===== src/rtl/dmem_responder_if.sv =====
// dmem_responder_if: load/store request/response bundle between the core and the data memory
interface dmem_responder_if;
    logic        req;
    logic        we;
    logic [31:0] addr;
    logic [31:0] wdata;
    logic [3:0]  be;
    logic        ready;
    logic [31:0] rdata;
    logic        err;

    modport master (output req, we, addr, wdata, be, input ready, rdata, err);
    modport slave  (input req, we, addr, wdata, be, output ready, rdata, err);
endinterface


===== src/rtl/dmem_responder.sv =====
// dmem_responder: fixed-latency data memory answering one load/store at a time
module dmem_responder #(
    parameter int DEPTH_WORDS = 64,
    parameter int LATENCY     = 2
) (
    input  logic              clk,
    input  logic              rst_n,
    dmem_responder_if.slave   bus
);
    localparam int AW = $clog2(DEPTH_WORDS);

    typedef enum logic [1:0] {IDLE, WAIT, RESP} state_t;

    state_t        state, state_n;
    logic [3:0]    cnt, cnt_n;
    logic          h_we;
    logic [31:0]   h_addr, h_wdata;
    logic [3:0]    h_be;
    logic [31:0]   mem [DEPTH_WORDS];
    logic          s_we, s_bad, to_resp;
    logic [31:0]   s_addr;
    logic [AW-1:0] s_idx;

    // Decode the live request in IDLE (needed when LATENCY=0) and the held one otherwise
    always_comb begin
        s_we    = (state == IDLE) ? bus.we : h_we;
        s_addr  = (state == IDLE) ? bus.addr : h_addr;
        s_idx   = s_addr[AW+1:2];
        s_bad   = (s_addr[1:0] != 2'b00) || (s_addr[31:AW+2] != '0);
        to_resp = (state_n == RESP);
    end

    // Next-state and wait counter
    always_comb begin
        state_n = state;
        cnt_n   = cnt;
        case (state)
            IDLE: if (bus.req) begin
                cnt_n   = 4'(LATENCY);
                state_n = (LATENCY == 0) ? RESP : WAIT;
            end
            WAIT: begin
                cnt_n   = cnt - 4'd1;
                state_n = (cnt == 4'd1) ? RESP : WAIT;
            end
            RESP:    state_n = IDLE;
            default: state_n = IDLE;
        endcase
    end

    // State and counter registers
    always_ff @(posedge clk or negedge rst_n) begin
        if (!rst_n) begin
            state <= IDLE;
            cnt   <= '0;
        end else begin
            state <= state_n;
            cnt   <= cnt_n;
        end
    end

    // Capture the request when it is accepted
    always_ff @(posedge clk or negedge rst_n) begin
        if (!rst_n) begin
            h_we    <= 1'b0;
            h_addr  <= '0;
            h_wdata <= '0;
            h_be    <= '0;
        end else if (state == IDLE && bus.req) begin
            h_we    <= bus.we;
            h_addr  <= bus.addr;
            h_wdata <= bus.wdata;
            h_be    <= bus.be;
        end
    end

    // Registered response, valid only for the single RESP cycle
    always_ff @(posedge clk or negedge rst_n) begin
        if (!rst_n) begin
            bus.ready <= 1'b0;
            bus.err   <= 1'b0;
            bus.rdata <= '0;
        end else begin
            bus.ready <= to_resp;
            bus.err   <= to_resp && s_bad;
            bus.rdata <= (to_resp && !s_bad && !s_we) ? mem[s_idx] : '0;
        end
    end

    // Store commits on the edge that ends RESP; reset forces IDLE first, so an aborted store never lands
    always_ff @(posedge clk) begin
        if (state == RESP && h_we && !s_bad)
            for (int i = 0; i < 4; i++)
                if (h_be[i]) mem[s_idx][8*i +: 8] <= h_wdata[8*i +: 8];
    end
endmodule


===== src/flat_wrapper.sv =====
// flat-port wrapper written by rule: the top's interface ports become plain ports
module dmem_responder_flat 
#(
    parameter int DEPTH_WORDS = 64,
    parameter int LATENCY     = 2
)
  (clk, rst_n, bus_req, bus_we, bus_addr, bus_wdata, bus_be, bus_ready, bus_rdata, bus_err);
  dmem_responder_if bus_i ();
  input  logic clk;
  input  logic rst_n;
  input wire logic [$bits(bus_i.req)-1:0] bus_req;
  input wire logic [$bits(bus_i.we)-1:0] bus_we;
  input wire logic [$bits(bus_i.addr)-1:0] bus_addr;
  input wire logic [$bits(bus_i.wdata)-1:0] bus_wdata;
  input wire logic [$bits(bus_i.be)-1:0] bus_be;
  output wire logic [$bits(bus_i.ready)-1:0] bus_ready;
  output wire logic [$bits(bus_i.rdata)-1:0] bus_rdata;
  output wire logic [$bits(bus_i.err)-1:0] bus_err;
  assign bus_i.req = bus_req;
  assign bus_i.we = bus_we;
  assign bus_i.addr = bus_addr;
  assign bus_i.wdata = bus_wdata;
  assign bus_i.be = bus_be;
  assign bus_ready = bus_i.ready;
  assign bus_rdata = bus_i.rdata;
  assign bus_err = bus_i.err;
  dmem_responder #(.DEPTH_WORDS(DEPTH_WORDS), .LATENCY(LATENCY)) u_core (.clk(clk), .rst_n(rst_n), .bus(bus_i));
endmodule

===== config.mk =====
export PLATFORM = ihp-sg13g2
export DESIGN_NAME = dmem_responder_flat
export DESIGN_NICKNAME = d
export VERILOG_FILES = /design/src/rtl/dmem_responder_if.sv /design/src/rtl/dmem_responder.sv /design/src/flat_wrapper.sv
export SDC_FILE = /design/constraint.sdc
export NUM_CORES = 2
export LEC_CHECK = 0
export BUFFER_PORTS_ARGS = -buffer_cell sg13g2_buf_2
export CAP_MARGIN = 10
export CORE_ASPECT_RATIO = 1.5
export CORE_MARGIN = 18
export CORE_UTILIZATION = 34
export DETAILED_ROUTE_END_ITERATION = 10
export SLEW_MARGIN = 20
export SYNTH_ARGS = -nofsm -noshare
export SYNTH_HDL_FRONTEND = slang
export SYNTH_SLANG_ARGS = --single-unit

===== constraint.sdc =====
create_clock -name clk -period 2.5 [get_ports clk]
set_input_delay 0.5 -clock clk [delete_from_list [all_inputs] [get_ports clk]]
set_output_delay 0.5 -clock clk [all_outputs]
set_load 0.005 [all_outputs]

===== ihp-sg13g2_excerpts/config.mk =====
# Some lines of ihp-sg13g2/config.mk
# The design's config.mk overrides what is set with ?=.
export DONT_USE_CELLS += \
sg13g2_lgcp_1 \
sg13g2_sighold \
sg13g2_slgcp_1 \
sg13g2_dfrbp_2
export MIN_ROUTING_LAYER    ?= Metal2
export MAX_ROUTING_LAYER    ?= Metal5

===== ihp-sg13g2_excerpts/tech.lef =====
# Some lines of ihp-sg13g2/lef/sg13g2_tech.lef
LAYER Metal1
  TYPE ROUTING ;
  DIRECTION HORIZONTAL ;
  PITCH 0.42 ;
  WIDTH 0.16 ;
END Metal1
LAYER Metal2
  TYPE ROUTING ;
  DIRECTION VERTICAL ;
  PITCH 0.48 ;
  WIDTH 0.20 ;
END Metal2
LAYER Metal3
  TYPE ROUTING ;
  DIRECTION HORIZONTAL ;
  PITCH 0.42 ;
  WIDTH 0.20 ;
END Metal3
LAYER Metal4
  TYPE ROUTING ;
  DIRECTION VERTICAL ;
  PITCH 0.48 ;
  WIDTH 0.20 ;
END Metal4
LAYER Metal5
  TYPE ROUTING ;
  DIRECTION HORIZONTAL ;
  PITCH 0.42 ;
  WIDTH 0.20 ;
END Metal5
# Some lines of ihp-sg13g2/lef/sg13g2_stdcell.lef
SITE CoreSite
  CLASS CORE ;
  SIZE 0.48 BY 3.78 ;
END CoreSite

===== ihp-sg13g2_excerpts/setRC.tcl =====
# Some lines of ihp-sg13g2/setRC.tcl
# kohm/um and pF/um, for estimates until the routed wires are extracted.
set_layer_rc -layer Metal2 -resistance 2.53519E-03 -capacitance 1.69121E-04
set_layer_rc -layer Metal3 -resistance 1.54329E-03 -capacitance 1.82832E-04
set_layer_rc -layer Metal4 -resistance 6.31424E-04 -capacitance 1.66454E-04
set_layer_rc -layer Metal5 -resistance 6.84051E-04 -capacitance 8.57431E-05
set_wire_rc -signal -resistance 2.07259E-03 -capacitance 1.73072E-04
set_wire_rc -clock -resistance 2.48603E-03 -capacitance 1.44812E-04

===== ihp-sg13g2_excerpts/cells.lib =====
/* Excerpt of the cell library that the flow read, with its values unchanged. Cells: for some kinds
   of gate, the type with the most total area after synthesis. It also covers part of the worst
   setup path after layout. Delay tables are given for some arcs of that path. Other cells,
   attributes and tables are omitted. */
/* ihp-sg13g2/lib/sg13g2_stdcell_typ_1p20V_25C.lib */
library (sg13g2_stdcell_typ_1p20V_25C) {
  delay_model : table_lookup;
  capacitive_load_unit (1,pf);
  leakage_power_unit : "1pW";
  time_unit : "1ns";
  voltage_unit : "1V";
  nom_temperature : 25;
  nom_voltage : 1.2;
  operating_conditions (sg13g2_stdcell_typ_1p20V_25C) {
    process : 1;
    temperature : 25;
    voltage : 1.2;
  }
  lu_table_template (TIMING_DELAY_7x7ds1) {
    variable_1 : input_net_transition;
    variable_2 : total_output_net_capacitance;
  }
  cell (sg13g2_a22oi_1) {
    area : 10.8486;
    cell_leakage_power : 138.865;
    pin (Y) {
      direction : "output";
      function : "!((A1*A2)+(B1*B2))";
    }
    pin (A1) {
      direction : "input";
      capacitance : 0.00310361;
    }
    pin (A2) {
      direction : "input";
      capacitance : 0.00309569;
    }
    pin (B1) {
      direction : "input";
      capacitance : 0.00303787;
    }
    pin (B2) {
      direction : "input";
      capacitance : 0.00301539;
    }
  }
  cell (sg13g2_buf_1) {
    area : 7.2576;
    pin (X) {
      direction : "output";
      function : "A";
      timing () {
        related_pin : "A";
        timing_sense : positive_unate;
        timing_type : combinational;
        cell_fall (TIMING_DELAY_7x7ds1) {
          index_1 ("0.0186, 0.0966, 0.174, 0.3294, 0.6408, 1.263, 2.5074");
          index_2 ("0.001, 0.0234, 0.039, 0.0648, 0.108, 0.18, 0.3");
          values ( \
            "0.0526983, 0.107891, 0.142774, 0.200168, 0.296146, 0.455843, 0.722237", \
            "0.0854813, 0.142136, 0.177085, 0.234525, 0.330515, 0.491617, 0.756459", \
            "0.105421, 0.163464, 0.198522, 0.256115, 0.352066, 0.511884, 0.778005", \
            "0.132725, 0.194589, 0.229552, 0.287209, 0.383192, 0.54323, 0.809102", \
            "0.16867, 0.237272, 0.27227, 0.32979, 0.425438, 0.585066, 0.851331", \
            "0.212305, 0.292907, 0.329177, 0.387075, 0.482603, 0.641712, 0.908017", \
            "0.262584, 0.362418, 0.402889, 0.463657, 0.559591, 0.719389, 0.985341" \
          );
        }
      }
    }
    pin (A) {
      direction : "input";
      capacitance : 0.00226339;
    }
  }
  cell (sg13g2_buf_8) {
    area : 23.5872;
    cell_leakage_power : 692.69;
    pin (X) {
      direction : "output";
      function : "A";
    }
    pin (A) {
      direction : "input";
      capacitance : 0.00856578;
    }
  }
  cell (sg13g2_dfrbpq_1) {
    area : 48.9888;
    cell_leakage_power : 510.516;
    pin (Q) {
      direction : "output";
      function : "IQ";
    }
    pin (CLK) {
      direction : "input";
      capacitance : 0.00276968;
    }
    pin (D) {
      direction : "input";
      capacitance : 0.00141962;
    }
    pin (RESET_B) {
      direction : "input";
      capacitance : 0.00508666;
    }
    ff (IQ,IQN) {
      clear : "RESET_B'";
      clocked_on : "CLK";
      next_state : "D";
    }
  }
  cell (sg13g2_inv_1) {
    area : 5.4432;
    pin (Y) {
      direction : "output";
      function : "!(A)";
      timing () {
        related_pin : "A";
        timing_sense : negative_unate;
        timing_type : combinational;
        cell_fall (TIMING_DELAY_7x7ds1) {
          index_1 ("0.0186, 0.0966, 0.174, 0.3294, 0.6408, 1.263, 2.5074");
          index_2 ("0.001, 0.0234, 0.039, 0.0648, 0.108, 0.18, 0.3");
          values ( \
            "0.0198838, 0.0721482, 0.106608, 0.163526, 0.258838, 0.417664, 0.68239", \
            "0.0396842, 0.11785, 0.155482, 0.21366, 0.309006, 0.467732, 0.732414", \
            "0.0504068, 0.151895, 0.196172, 0.259858, 0.357974, 0.517016, 0.781368", \
            "0.0639681, 0.20284, 0.259958, 0.33725, 0.447722, 0.613551, 0.87889", \
            "0.0825663, 0.278092, 0.355484, 0.457674, 0.59548, 0.788178, 1.07181", \
            "0.10692, 0.382434, 0.493138, 0.633677, 0.820791, 1.06594, 1.40599", \
            "0.138582, 0.518518, 0.678865, 0.883179, 1.1421, 1.4823, 1.92415" \
          );
        }
      }
    }
    pin (A) {
      direction : "input";
      capacitance : 0.00286745;
    }
  }
  cell (sg13g2_mux2_1) {
    area : 18.144;
    cell_leakage_power : 246.339;
    pin (X) {
      direction : "output";
      function : "(!S*A0)+(S*A1)";
    }
    pin (A0) {
      direction : "input";
      capacitance : 0.00278055;
    }
    pin (A1) {
      direction : "input";
      capacitance : 0.00288461;
    }
    pin (S) {
      direction : "input";
      capacitance : 0.00505031;
    }
  }
  cell (sg13g2_nand2b_1) {
    area : 9.072;
    pin (Y) {
      direction : "output";
      function : "!(!A_N*B)";
      timing () {
        related_pin : "B";
        timing_sense : negative_unate;
        timing_type : combinational;
        cell_fall (TIMING_DELAY_7x7ds1) {
          index_1 ("0.0186, 0.0966, 0.174, 0.3294, 0.6408, 1.263, 2.5074");
          index_2 ("0.001, 0.0234, 0.039, 0.0648, 0.108, 0.18, 0.3");
          values ( \
            "0.0378554, 0.132506, 0.196462, 0.302053, 0.478916, 0.773413, 1.26427", \
            "0.0611691, 0.167966, 0.232847, 0.338875, 0.515902, 0.81089, 1.30158", \
            "0.0754259, 0.198831, 0.266945, 0.37446, 0.551809, 0.846785, 1.33795", \
            "0.0940075, 0.24977, 0.326231, 0.441276, 0.622631, 0.918241, 1.40941", \
            "0.118875, 0.329258, 0.423382, 0.556032, 0.754215, 1.0608, 1.55492", \
            "0.15409, 0.447406, 0.570418, 0.737968, 0.97323, 1.31611, 1.83709", \
            "0.205912, 0.609021, 0.783527, 1.00924, 1.31097, 1.72908, 2.32408" \
          );
        }
      }
    }
    pin (A_N) {
      direction : "input";
      capacitance : 0.00224218;
    }
    pin (B) {
      direction : "input";
      capacitance : 0.00302537;
    }
  }
  cell (sg13g2_nor2_2) {
    area : 10.8864;
    cell_leakage_power : 165.861;
    pin (Y) {
      direction : "output";
      function : "!(A+B)";
    }
    pin (A) {
      direction : "input";
      capacitance : 0.00580332;
    }
    pin (B) {
      direction : "input";
      capacitance : 0.00560432;
    }
  }
}

# The excerpt's cells in the synthesized netlist
synth_cell_usage:
  columns: ["cell_type", "n", "total_area_um2"]
  rows:
  - ["dfrbpq_1", 2156, 105619.9]
  - ["mux2_1", 2318, 42057.8]
  - ["a22oi_1", 816, 8852.5]
  - ["buf_8", 290, 6840.3]
  - ["nor2_2", 257, 2797.8]
  - ["buf_1", 320, 2322.4]
  - ["inv_1", 48, 261.3]
  - ["nand2b_1", 3, 27.2]
  - ["types not in the excerpt (26)", 1344, 14083.4]
  - ["total", 7552, 182862.5]

# Worst setup path after layout, arc by arc
# With extracted wires. A load is pins plus wire; the timer also models wire resistance, so a delay can differ from the table's value at that load.
layout_launch:
  path_kind: "register -> register"
  launch_clk_at_ns: 0.4443
layout_arcs:
  columns: ["cell_type", "arc", "edge_in_out", "input_wire_delay_ns", "in_slew_ns", "fanout", "load_pF", "cell_delay_ns", "out_arrival_ns"]
  rows:
  - ["dfrbpq_1", "CLK->Q", "rise->rise", 0.0000, 0.0255, 8, 0.0471, 0.2905, 0.7349]
  - ["buf_1", "A->X", "rise->rise", 0.0003, 0.1956, 5, 0.0287, 0.1897, 0.9250]
  - ["inv_1", "A->Y", "rise->fall", 0.0006, 0.1238, 2, 0.0140, 0.0936, 1.0191]
  - ["nand3_1", "B->Y", "fall->rise", 0.0001, 0.0702, 2, 0.0194, 0.1082, 1.1275]
  - ["nand2b_1", "B->Y", "rise->fall", 0.0004, 0.0986, 2, 0.0722, 0.3672, 1.4950]
  - ["buf_8", "A->X", "fall->fall", 0.0042, 0.4132, 4, 0.1074, 0.2148, 1.7140]
  - ["buf_16", "A->X", "fall->fall", 0.0029, 0.0686, 7, 0.1105, 0.1018, 1.8188]
  - ["buf_1", "A->X", "fall->fall", 0.0084, 0.0406, 4, 0.0281, 0.1277, 1.9549]
  - ["a22oi_1", "B1->Y", "fall->rise", 0.0002, 0.0930, 1, 0.0079, 0.1287, 2.0838]
  - ["nand4_1", "D->Y", "rise->fall", 0.0001, 0.1102, 1, 0.0108, 0.1913, 2.2752]
  - ["buf_4", "A->X", "fall->fall", 0.0002, 0.1520, 1, 0.0246, 0.1343, 2.4097]
  - ["a22oi_1", "A2->Y", "fall->rise", 0.0009, 0.0371, 1, 0.0041, 0.0865, 2.4972]
  - ["nand4_1", "D->Y", "rise->fall", 0.0000, 0.0836, 1, 0.0036, 0.1254, 2.6226]
  - ["nor2b_1", "B_N->Y", "fall->fall", 0.0000, 0.0934, 1, 0.0036, 0.0974, 2.7200]
layout_capture:
  arrival_ns: 2.7201
  required_time_ns: 2.8181
  setup_slack_ns: 0.0980

==> summary.md <==
| Metric | Value |
|---|---|
| Clock period minus worst slack | `between 2 and 2.5 ns` |
| Skew-Pair Late Insertion Delay | `around 0.46 ns` |
| Avg Inst Size Synth | `between 20 and 25 sq um` |
| Nature of the critical path endpoint | `flip-flop` |
| CP required | `~2.8 ns` |
| Vias/cell | `between 6 and 7` |
| Synthesized-area fraction occupied by and/or/nand/nor cells | `between 5 and 6%` |
| Synthesized area | `~180000 sq um` |
| Fraction of synthesized cell area in xor and xnor cells | `0%` |
| Largest net degree at the start of global routing | `9` |
| CTS tree | `built` |
| Final Max Slew Viols | `0` |
| Post-Route WL | `between 400000 and 500000 um` |
| N_taps | `0` |
| Tot GR Track Use | `9.838%` |
| H-tree depth | `6` |
| Crit Path Max Fanout | `8` |
| Worst-path clk slew | `approximately 0.030 ns` |
| # diodes | `0` |
| CTS Root Cell | `buf_16` |
| Mux contribution to synthesized area | `a little under a quarter` |
| Die Footprint | `593100 sq um` |
| Compound-Gate Fraction of Synth Area | `a little over 6%` |
| Post-synthesis sequential area ratio | `between 50% and 60%` |
| CP Data Arrival Time | `approximately 2.7 ns` |
| Relative slew slack | `a little over 60%` |
| Max-fanout violation count | `0` |
| Gate Count Post-Synth | `~7600` |
| RSZ-0062 raised after global routing | `no` |
| Critical path class | `flip-flop to flip-flop` |
| Setup crit start kind | `flip-flop` |
| Setup violations, final | `0` |
| Clock Path Buffers | `4` |
| Post-synth cell types | `34` |
| Number of global-route vias before repair | `between 70000 and 80000` |
| Die Ht | `934.3 um` |
| Share of cells above drive strength 1 | `15.82%` |
| Final Hold Viols | `0` |
| Worst slew pin tran | `approximately 0.96 ns` |
| Main combinational cell family by area after synthesis | `multiplexers` |
| Worst hold-check path type | `primary input to flip-flop` |
| Final WS setup | `~0.098 ns` |
| P&R area growth vs syn | `22.79%` |
| Status | `completed` |
| Leakage | `approximately 21000 nW` |
| DR iter-0 viols | `around 5400` |
| Cell Pwr Density | `about 440 nW/um^2` |
| Starting Density | `between 30% and 40%` |
| Final antenna-violating net count | `0` |
| VDD IR max | `~0.013 V` |
| DRT Pass-1 Iters | `6` |
| Fin Hold WS | `0.2430 ns` |
| First-pass GRT wire length | `roughly 660000 um` |
| Routed len/inst | `about 43 um` |
| Core ar. | `536200 sq um` |
| Dpl hpwl | `364100 um` |
| Clock Sink Count | `roughly 2200` |
| Width of the chip | `about 630 um` |
| Cell row count | `~240` |
| Fmax | `about 420 MHz` |
| Crit share post-route | `a little over nine tenths` |
| Setup Buffers After CTS | `0` |
| Post-synth top flop | `dfrbpq_1` |
| DRC | `0` |
| Port buffer count | `about 110` |
| Clk_skew | `roughly 0.021 ns` |
| Yosys reg bits | `between 2000 and 2500` |
| Num CTS Buffers | `343` |
| GRT Residual Overflow | `0` |
| Max_cap viols | `0` |
| Worst slack at placement | `-0.2156 ns` |
| Synth warn | `1` |
| Setup Total Neg Slack | `0 ns` |
| Initial antenna violation count | `12` |
| Via count | `a little over 70000` |
| Gpl congestion | `0.5165` |
| Fillers | `between 30000 and 40000` |
| I/O pin total | `106` |
| Final #Nets | `10840` |
path summary, 6_finish.rpt:
path,startpoint,endpoint,slack (ns),cells past startpoint
min in group asynchronous,rst_n,u_core.h_wdata[3],0.68,2
worst min-delay path,bus_wdata[24],u_core.h_wdata[24],0.24,2
worst min register to register,u_core.mem[59][24],u_core.mem[59][24],0.31,1
max in group asynchronous,rst_n,u_core.bus.rdata[11],1.42,3
worst max-delay path,u_core.h_addr[4],u_core.bus.rdata[10],0.1,13
worst max register to register,u_core.h_addr[4],u_core.bus.rdata[10],0.1,13
logic make-up after synthesis:
family,count (synthesis)
muxes,2318
DFF,2156
and+or+nand+nor,1097
AOI/OAI and AO/OA,1049
buffers and inverters,931
other,1
synth_stat cells (13+ instances only):
library cell	n	area share, %
mux2_1	2318	23
dfrbpq_1	2156	58
a22oi_1	816	4.8
nand2_1	343	1.4
buf_1	320	1.3
buf_8	290	3.7
nor2_2	257	1.5
nand4_1	236	1.4
buf_2	156	0.77
o21ai_1	112	0.56
buf_4	91	0.72
a21oi_1	60	0.30
and2_1	60	0.30
inv_1	48	0.14
a221oi_1	42	0.33
and4_1	29	0.23
nand2_2	28	0.17
nand3_1	26	0.13
buf_16	25	0.62
and3_1	23	0.16
nor2_1	21	0.083
nor4_1	20	0.12
a21o_1	18	0.13
nor2b_1	13	0.064
registers in the layout, indices dropped and copies added (netlist names):
signal / cells
u_core.mem: 2048
u_core.bus.rdata: 32
u_core.h_addr: 32
u_core.h_wdata: 32
u_core.cnt: 4
u_core.h_be: 4
u_core.bus.err: 1
u_core.bus.ready: 1
u_core.h_we: 1
u_core.state: 1
layer usage:
layer	GRT usage, %	wire length [um]	up-vias
Metal1	-	-	33620
Metal5	0	335	-
Metal2	25.11	248700	34470
Metal4	1.530	35290	54
Metal3	13.93	184600	2689
cells in the final DEF, fill, tap and decap left out, types with 2 or more instances in the layout:
cell type / n
a22oi_1: 816
inv_1: 48
and3_1: 23
nor2_2: 257
nor3_2: 3
a21o_1: 18
or2_1: 10
buf_2: 404
nand3b_1: 2
buf_4: 211
o21ai_1: 112
dlygate4sd3_1: 8
nor3_1: 11
a221oi_1: 42
nand2b_1: 3
a21oi_1: 59
and4_1: 29
buf_8: 380
buf_16: 422
a21oi_2: 2
nand2_1: 343
tiehi: 2048
nor2_1: 21
or4_1: 10
nor4_1: 20
dfrbpq_1: 2156
buf_1: 673
nand3_1: 26
nand4_1: 236
mux2_1: 2318
nand2_2: 28
nor2b_1: 13
and2_1: 60
worst max-delay path, cell delays in order (launching register included):
cell	delay (ns)
dfrbpq_1	0.29
buf_1	0.19
inv_1	0.09
nand3_1	0.11
nand2b_1	0.37
buf_8	0.21
buf_16	0.10
buf_1	0.13
a22oi_1	0.13
nand4_1	0.19
buf_4	0.13
a22oi_1	0.09
nand4_1	0.13
nor2b_1	0.10
metrics by stage:
stage | utilization (%) | std cells | instance area, sq um | total power (W)
after floorplan | - | 9599 | 197800 | 0.05597
after global placement | 38.52 | 10410 | 206600 | 0.06512
final | 41.88 | 10820 | 224600 | 0.09929
after CTS | 41.85 | 10810 | 224400 | 0.09904
after global routing | 41.88 | 10820 | 224600 | 0.1017
after detailed placement | 38.53 | 10410 | 206600 | 0.06535
power breakdown:
group,internal [W],switching (W)
logic,0.00552,0.0113
clock network,0.0228,0.0112
registers,0.0476,0.000761
cell type report:
| class | instances | area (sq um) | share of cell area (%) |
|---|---|---|---|
| clock buffers | 393 | 17830 | 7.938 |
| clock inverters | 1 | 10.89 | 0.004847 |
| inverters | 49 | 268.5 | 0.1196 |
| multi-input cells | 4464 | 63970 | 28.48 |
| flip-flops and latches | 2156 | 105600 | 47.03 |
| tie cells | 2048 | 14860 | 6.618 |
| repair buffers | 1705 | 22020 | 9.805 |
repair_timing:
item / in CTS / in global routing
gates resized for setup: 0 / 8
hold buffers: 0 / 8
endpoints found under the hold margin: 0 / 8
setup endpoints to repair: 0 / 70
Note: power is estimated with default switching activity, not from simulation.
